## config.mk

```make
export PLATFORM = asap7
export DESIGN_NAME = safety_monitor
export DESIGN_NICKNAME = d
export VERILOG_FILES = /design/src/rtl/safety_monitor.sv
export SDC_FILE = /design/constraint.sdc
export NUM_CORES = 1
export LEC_CHECK = 0
export BUFFER_PORTS_ARGS = -buffer_cell BUFx2_ASAP7_75t_R
export CORE_ASPECT_RATIO = 0.5
export CORE_MARGIN = 2
export CORE_UTILIZATION = 45
export CORNER = WC
export CTS_CLUSTER_DIAMETER = 30
export DETAILED_ROUTE_END_ITERATION = 10
export PLACE_DENSITY_LB_ADDON = 0.25
export RECOVER_POWER = 25
export SLEW_MARGIN = 20
export SYNTH_ARGS = -nofsm -noshare
export SYNTH_HDL_FRONTEND = slang
export SYNTH_SLANG_ARGS = --single-unit
```

## constraint.sdc

```tcl
# times in ps, capacitances in fF
create_clock -name clk -period 1765 [get_ports clk]
set_clock_uncertainty 20 [all_clocks]
set_input_delay 88.25 -clock clk [delete_from_list [all_inputs] [get_ports clk]]
set_output_delay 88.25 -clock clk [all_outputs]
set_load 1 [all_outputs]
```

## src/rtl/safety_monitor.sv

```systemverilog
// Telemetry conditioner for the piezo driver: persistence/hysteresis battery flag,
// held over-speed flag and a debounced-entry rider mode FSM. All outputs registered.
module safety_monitor #(
  parameter logic [11:0] BATT_THRES = 12'h800,
  parameter logic [11:0] BATT_HYST  = 12'h040,
  parameter int unsigned PERSIST    = 4,
  parameter logic [11:0] SPD_THRES  = 12'd1536,
  parameter logic [23:0] HOLD_CYC   = 24'd10_000_000,
  parameter logic [15:0] ENTRY_CYC  = 16'd50_000
) (
  input  logic        clk,
  input  logic        rst_n,
  input  logic        pwr_up,
  input  logic        en_steer,
  input  logic [11:0] batt,
  input  logic        batt_vld,
  input  logic [11:0] lft_spd,
  input  logic [11:0] rght_spd,
  input  logic        spd_vld,
  output logic        norm_mode,
  output logic        ovr_spd,
  output logic        batt_low
);

  typedef enum logic [1:0] {
    ST_OFF    = 2'd0,
    ST_ARMED  = 2'd1,
    ST_NORMAL = 2'd2
  } state_t;

  localparam logic [3:0]  PERSIST_M1 = 4'(PERSIST - 1);
  localparam logic [12:0] BATT_HI    = {1'b0, BATT_THRES} + {1'b0, BATT_HYST};

  // Two's-complement magnitude; -2048 has no positive twin and saturates.
  function automatic logic [11:0] sat_abs(input logic [11:0] v);
    logic [11:0] r;
    if (v == 12'h800) begin
      r = 12'h7FF;
    end else if (v[11]) begin
      r = 12'd0 - v;
    end else begin
      r = v;
    end
    return r;
  endfunction

  state_t      state_r, state_s;
  logic [15:0] ecnt_r, ecnt_s;
  logic        norm_mode_r;
  logic [3:0]  pcnt_r, pcnt_s;
  logic        batt_low_r, batt_low_s;
  logic        batt_qual_s;
  logic [23:0] hold_r, hold_s;
  logic        ovr_spd_r, ovr_spd_s;
  logic [11:0] lft_mag_s, rght_mag_s, mag_s;
  logic        over_s;

  // Target condition flips with the current flag to give hysteresis.
  assign batt_qual_s = batt_low_r ? ({1'b0, batt} >= BATT_HI) : (batt < BATT_THRES);

  assign lft_mag_s  = sat_abs(lft_spd);
  assign rght_mag_s = sat_abs(rght_spd);
  assign mag_s      = (lft_mag_s > rght_mag_s) ? lft_mag_s : rght_mag_s;
  assign over_s     = spd_vld && (mag_s > SPD_THRES);

  // Battery persistence counter and flag next-state.
  always_comb begin
    pcnt_s     = pcnt_r;
    batt_low_s = batt_low_r;
    if (batt_vld) begin
      if (batt_qual_s) begin
        if (pcnt_r >= PERSIST_M1) begin
          batt_low_s = ~batt_low_r;
          pcnt_s     = 4'd0;
        end else begin
          pcnt_s = pcnt_r + 4'd1;
        end
      end else begin
        pcnt_s = 4'd0;
      end
    end else begin
      pcnt_s = pcnt_r;
    end
  end

  // Over-speed hold timer next-state; loss of power overrides everything.
  always_comb begin
    hold_s    = hold_r;
    ovr_spd_s = ovr_spd_r;
    if (!pwr_up) begin
      hold_s    = 24'd0;
      ovr_spd_s = 1'b0;
    end else if (over_s) begin
      hold_s    = HOLD_CYC;
      ovr_spd_s = 1'b1;
    end else if (hold_r != 24'd0) begin
      hold_s    = hold_r - 24'd1;
      ovr_spd_s = (hold_r != 24'd1);
    end else begin
      hold_s    = 24'd0;
      ovr_spd_s = 1'b0;
    end
  end

  // Rider mode FSM next-state and entry debounce counter.
  always_comb begin
    state_s = state_r;
    ecnt_s  = ecnt_r;
    if (!pwr_up) begin
      state_s = ST_OFF;
      ecnt_s  = 16'd0;
    end else begin
      case (state_r)
        ST_OFF: begin
          state_s = ST_ARMED;
          ecnt_s  = 16'd0;
        end
        ST_ARMED: begin
          if (en_steer) begin
            if (({1'b0, ecnt_r} + 17'd1) >= {1'b0, ENTRY_CYC}) begin
              state_s = ST_NORMAL;
              ecnt_s  = 16'd0;
            end else begin
              ecnt_s = ecnt_r + 16'd1;
            end
          end else begin
            ecnt_s = 16'd0;
          end
        end
        ST_NORMAL: begin
          ecnt_s = 16'd0;
          if (!en_steer) begin
            state_s = ST_ARMED;
          end else begin
            state_s = ST_NORMAL;
          end
        end
        default: begin
          state_s = ST_OFF;
          ecnt_s  = 16'd0;
        end
      endcase
    end
  end

  // State and output registers.
  always_ff @(posedge clk or negedge rst_n) begin
    if (!rst_n) begin
      state_r     <= ST_OFF;
      ecnt_r      <= 16'd0;
      norm_mode_r <= 1'b0;
      pcnt_r      <= 4'd0;
      batt_low_r  <= 1'b0;
      hold_r      <= 24'd0;
      ovr_spd_r   <= 1'b0;
    end else begin
      state_r     <= state_s;
      ecnt_r      <= ecnt_s;
      norm_mode_r <= (state_s == ST_NORMAL);
      pcnt_r      <= pcnt_s;
      batt_low_r  <= batt_low_s;
      hold_r      <= hold_s;
      ovr_spd_r   <= ovr_spd_s;
    end
  end

  assign norm_mode = norm_mode_r;
  assign ovr_spd   = ovr_spd_r;
  assign batt_low  = batt_low_r;

endmodule
```

==> flow_metrics.tcl, run 1 <==
set metrics [dict create \
    power_density_nw_per_um2 1493 \
    final_nets 499 \
    p_comb_share_pct 48.7 \
    synth.most_common_cell "DFFASRHQNx1" \
    yosysTopAreaCell "DFFASRHQNx1" \
    yosysUniqueCellTypes 40 \
    htree_levels 2 \
    cts_inserted_buffers 5 \
    cts_setup_buffers 0 \
    critPathTopFamily "simple AND/OR/NAND/NOR gates" \
    netlist_top_cells_count "DFFASRHQNx1 (46), AND3x1 (37), INVx1 (24), NAND2x1 (24), BUFx2 (22)" \
    gp_congestion 0.5190 \
    cts_tree "done" \
    maxSlewViolCount 0 \
    clk_path_buf_depth 2 \
    finalSetupViolations 0 \
    fin_ws_ps 1020 \
    crit_chain "OR3x1 -> OR2x2 -> OR3x1 -> OR3x1 -> INVx1 -> OR4x1 -> AND5x1 -> OR3x1 -> AND5x1 -> AND3x1" \
    rr_endpoint "ecnt_r[9]" \
    crit_top_cell "OR3x1" \
    hold_class "in2async" \
    numClockSinks 46 \
    r2r_slack_ps 1020 \
    drt_first_iter_violations 48 \
    syn_area_per_cell_um2 0.1370 \
    start_util_pct 46.17 \
    die_h_um 11.73 \
    crit_cells 10 \
    max_freq_mhz 1343 \
    portBuffers 38 \
    critPathMaxFanout 16 \
    worstSetupEndpoint "ecnt_r[9]" \
    period_share_pct 42.19 \
    core_um2 116.3 \
    grt_pass1_wl_um 1495 \
    postRouteAntennaNets 0 \
    drc 0 \
    yosys_warnings 1 \
    swShare_pct 36.83 \
    dpl.hpwl_um 685 \
    num_vias 3695 \
    via_per_inst 7.189 \
    cp.arrival_ps 779 \
    grt_use_total_pct 4.723 \
    cp-end-kind "flip-flop" \
    synth_flop_cell "DFFASRHQNx1" \
    place_area_um2 57.82 \
    fin_crit_ps 744.6 \
    place_ws_ps 959.0 \
    p_clk_share_pct 16.5 \
    power.switching_mw 0.03233 \
    cpPeakStageDelay_ps 124 \
    status "finished, final reports clean" \
    worstPathRequired_ps 1800 \
    clockRootBuffer "BUFx4" \
    syn_area_um2 53.71 \
    n_antenna_cell 0 \
    p_int_mw 0.05491 \
    avgRoutedWirePerCell_um 1.730 \
    place_inst 505 \
    placementRows 28 \
    die_w_um 19.45 \
    relSlewSlack_pct 33.36 \
    synth.area.top_cells "DFFASRHQNx1 (32%), XNOR2x2 (6.3%), AND3x1 (6.0%)" \
    timing.critical_path.buf_inv 1 \
    stdcell_count 514 \
    io_pins 45 \
    path_class "reg2reg" \
    ir_worst_vdd_mv 0.5035 \
    post_synth_inst_count 392 \
    die_area_um2 228.1 \
    max_cap_violations 0 \
    grt_max_degree 33 \
    clock_latency_ps 84 \
    layout-drive-gt1-share_pct 33.19 \
    hold_viol 0 \
    fillers 641 \
    rr_startpoint "ecnt_r[0]" \
    clk_pin_slew_worst_paths_ps 42 \
    worst_slew_pin_slew_ps 213.2 \
    p_seq_share_pct 34.8 \
    fin_tns_setup_ps 0 \
    overflow 0 \
    async_flop_share_pct 100.0 \
    seq_area_frac_synth_pct 32.46 \
    slowest_stage "AND5x1" \
    critical_path.startpoint "ecnt_r[0]" \
    fin_area_um2 58.80 \
    synth_top_cell_area_share_pct 32.46 \
    synth_seq_cells 46 \
    r2r_cells 10 \
    routed_wl_um 889 \
    areaGrowthSynthToFinish_pct 9.473 \
    first_pass_iters 3 \
    p_leak_nw 549.3 \
    worst_setup_path_start_kind "flip-flop" \
    rsz0062_at_grt "no" \
    grt_pass1_vias 3421 \
]
[cell usage in the layout, fill, tap and decap left out, types with 2 or more instances in the layout]
master / instances
BUFx2: 40
OR4x1: 10
INVx1: 24
NOR2x1: 21
AOI211x1: 2
AND2x2: 20
OAI22x1: 8
OAI21x1: 9
TIEHIx1: 46
OR2x2: 12
MAJx2: 3
AOI221x1: 2
AOI21x1: 11
DFFASRHQNx1: 46
AO32x1: 3
AND5x1: 6
XNOR2x2: 21
OA31x2: 3
OA21x2: 16
AO21x1: 13
NAND3x1: 2
AO221x1: 3
AND4x1: 8
XOR2x2: 10
AND3x1: 37
BUFx4: 5
OR3x1: 20
NOR3x1: 7
OR5x1: 3
OA211x2: 11
NAND2x1: 24
[kinds of logic (layout without fill, tap and decap cells)]
logic type                 Yosys count  in the layout  share of synthesized area (%)
and+or+nand+nor                    173            173                          31.08
AOI/OAI and AO/OA                   86             86                          19.76
buffers and inverters               51             72                          6.298
DFF                                 46             46                          32.46
xor gates and xnor gates            32             32                          9.582
adders and majority gates            3              3                         0.7329
other                                1             46                        0.08143
[through the flow]
| stage | power (mW) | hold slack [ps] | util [%] |
|---|---|---|---|
| 2_1_floorplan | 0.07066 | 40.00 | - |
| 3_3_place_gp | 0.07348 | 81.51 | 49.70 |
| 3_5_place_dp | 0.07388 | 81.94 | 49.70 |
| 4_1_cts | 0.08823 | 8.868 | 50.54 |
| 5_1_grt | 0.09151 | 8.699 | 50.54 |
| 6_report | 0.08780 | 8.632 | 50.54 |
[how the worst min path moves through the flow]
stage               start          to  slack, ps  depth (start not counted)
2_1_floorplan       rst_n    batt_low         40                          0
4_1_cts             rst_n   hold_r[1]          9                          2
3_5_place_dp   hold_r[23]  hold_r[23]         82                          2
6_report            rst_n   hold_r[1]          9                          2
3_3_place_gp   hold_r[23]  hold_r[23]         82                          2
5_1_grt             rst_n  hold_r[14]          9                          2
[sequential cells by signal, summed over array words and instances (netlist names)]
register   flops
hold_r        24
ecnt_r        16
pcnt_r         2
batt_low       1
norm_mode      1
ovr_spd        1
state_r        1
[final cells by class]
class	instances	area (µm²)	share of cell area (%)
Inverter	24	1.050	1.785
Sequential cell	46	17.44	29.66
Tie cell	46	2.012	3.422
Clock inverter	2	0.1895	0.3223
Multi-Input combinational cell	294	32.85	55.86
Tap cell	56	1.633	2.777
Clock buffer	6	0.7144	1.215
Timing Repair Buffer	40	2.916	4.959
[power by group through the flow]
stage	Combinational (mW)	Clock [mW]	Sequential (mW)
floorplan	0.0405	0	0.0301
global placement	0.0425	0	0.0310
detailed placement	0.0429	0	0.0310
CTS	0.0430	0.0147	0.0305
global route	0.0449	0.0156	0.0309
finish	0.0428	0.0145	0.0305
[repair_timing]
| action | CTS | global route |
|---|---|---|
| hold endpoints to repair | 14 | 0 |
| resized for setup | 0 | 0 |
| hold buffers | 1 | 0 |
[routing by layer]
layer / global-route usage [%] / up-vias / wire length [µm]
M7: 0 / - / 0
M6: 0 / 0 / 0
M1: - / 1478 / -
M4: 1.800 / 21 / 70
M3: 9.454 / 136 / 420
M2: 10.19 / 2060 / 367
M5: 1.499 / 0 / 31
Note: power is estimated with default switching activity, not from simulation.
==> inputs of run 2 (changes only) <==
==> constraint.sdc (replaced) <==
# times in ps, capacitances in fF
create_clock -name clk -period 620 [get_ports clk]
set_clock_uncertainty 20 [all_clocks]
set_input_delay 31 -clock clk [delete_from_list [all_inputs] [get_ports clk]]
set_output_delay 31 -clock clk [all_outputs]
set_load 1 [all_outputs]
==> run 2 against run 1 <==
Sequential share of layout area fell by 3.2 points. Register-to-register slack got worse by 1000 ps. Critical path type unchanged. Final area rose by 12%. Critical path depth rose by 1. Non-clock buffer count rose by 85. Global-route usage rose by 0.47 points. Cell count rose by 17%. Largest power group unchanged.
==> flow_metrics.tcl, run 2 (same netlist as run 1, synthesis figures left out) <==
set metrics [dict create \
    status "finished, final reports clean" \
    period_share_pct 98.65 \
    relSlewSlack_pct 26.88 \
    cts_tree "done" \
    grt_pass1_vias 3760 \
    top_register "hold_r" \
    p_leak_nw 668.5 \
    numClockSinks 46 \
    place_inst 580 \
    clockRootBuffer "BUFx4" \
    largest_reg_flops 24 \
    htree_levels 2 \
    cts_setup_buffers 0 \
    num_vias 4111 \
    postRouteAntennaNets 0 \
    fin_area_um2 66.03 \
    dpl.hpwl_um 778 \
    clk_path_buf_depth 2 \
    die_area_um2 228.1 \
    clk_pin_slew_worst_paths_ps 40 \
    stdcell_count 600 \
    cp-end-kind "flip-flop" \
    worst_slew_pin_slew_ps 234.0 \
    grtUsagem2_pct 11.39 \
    final_nets 585 \
    hold_class "in2reg" \
    core_um2 116.3 \
    worst_setup_path_start_kind "flip-flop" \
    drc 0 \
    grt_use_total_pct 5.190 \
    gr-usage-m4_pct 1.716 \
    post-route-util_pct 56.75 \
    grtUsagem3_pct 10.53 \
    ir_worst_vdd_mv 1.541 \
    via_per_inst 6.852 \
    first_pass_iters 2 \
    n_antenna_cell 0 \
    cp.arrival_ps 649 \
    critPathMaxFanout 3 \
    die_h_um 11.73 \
    gp_congestion 0.5382 \
    routed_wl_um 994 \
    max_cap_violations 0 \
    worstPathRequired_ps 657 \
    start_util_pct 46.17 \
    portBuffers 38 \
    grt_busiest_layer "M2" \
    die_w_um 19.45 \
    layout_common_cells "BUFx2 (110), DFFASRHQNx1 (46), TIEHIx1 (46), AND3x1 (37)" \
    fin_crit_ps 611.6 \
    place_area_um2 64.18 \
    max_freq_mhz 1635 \
    maxSlewViolCount 0 \
    final_common_cell "BUFx2" \
    grt_pass1_wl_um 1638 \
    areaGrowthSynthToFinish_pct 22.94 \
    avgRoutedWirePerCell_um 1.657 \
    hold_viol 0 \
    placementRows 28 \
    layout-drive-gt1-share_pct 44.30 \
    rsz0062_at_grt "yes" \
    finalSetupViolations 0 \
    io_pins 45 \
    path_class "reg2reg" \
    grt_max_degree 35 \
    cts_inserted_buffers 5 \
    power_density_nw_per_um2 3868 \
    overflow 0 \
    drt_first_iter_violations 95 \
    clock_latency_ps 83 \
    reg_top3 "hold_r x24, ecnt_r x16, pcnt_r x2" \
]
-- run 2: cell types whose count changed in the layout (fill, tap and decap cells not counted), sizes merged --
| cell | change |
|---|---|
| BUF | +85 |
| AND5 | +1 |
-- run 2: cell type report --
class / instances / area (µm²)
Tie cell: 46 / 2.012
Clock buffer: 6 / 0.5832
Fill cell: 649 / 50.32
Inverter: 24 / 1.050
Timing Repair Buffer: 125 / 9.637
Sequential cell: 46 / 17.44
Tap cell: 56 / 1.633
Multi-Input combinational cell: 295 / 33.52
Clock inverter: 2 / 0.1604
-- run 2: routing by layer --
layer	wire (µm)	vias to the layer above
M1	-	1654
M2	399	2280
M3	484	155
M4	76	22
M5	33	0
M6	0	0
M7	0	-
-- run 2: worst max-delay path, stage by stage, from the launching register on --
cell,delay (ps)
DFFASRHQNx1,101
OR3x1,53
OR2x2,39
OR3x1,47
OR3x1,49
BUFx3,31
OR3x1,49
OR3x1,52
OR3x1,55
OR2x2,44
NAND2x1,16
AND2x2,31
-- run 2: worst paths after layout --
path	from	endpoint	slack [ps]	depth (start not counted)
setup reg to reg	ecnt_r[0]	ecnt_r[15]	8	11
setup / recovery	ecnt_r[0]	ecnt_r[15]	8	11
hold / removal	batt[11]	pcnt_r[1]	5	5
hold reg to reg	hold_r[23]	hold_r[23]	85	2
max in group asynchronous	rst_n	ecnt_r[4]	464	5
min in group asynchronous	rst_n	hold_r[2]	17	5
-- run 2: what timing repair did --
item / 4_1_cts / 5_1_grt
setup endpoints to repair: 0 / 16
hold buffers: 11 / 0
gates resized for setup: 0 / 2
hold endpoints to repair: 38 / 0
-- run 2: power by group --
part           switching (mW)  internal (mW)  total, mW
Sequential             0.0147         0.0712     0.0860
Clock                  0.0230         0.0139     0.0369
Combinational          0.0573         0.0746      0.132
-- run 2: metrics by stage --
| stage | power, mW | worst slack [ps] | TNS (ps) | hold slack (ps) |
|---|---|---|---|---|
| after CTS | 0.2557 | 4.376 | 0 | 2.207 |
| after global routing | 0.2657 | -9.146 | -9.771 | 3.558 |
| after floorplan | 0.2020 | -42.78 | -660.1 | -17.25 |
| after global placement | 0.2172 | -69.69 | -1396 | 53.94 |
| after detailed placement | 0.2184 | -74.20 | -1468 | 54.65 |
| final | 0.2554 | 8.395 | 0 | 4.931 |
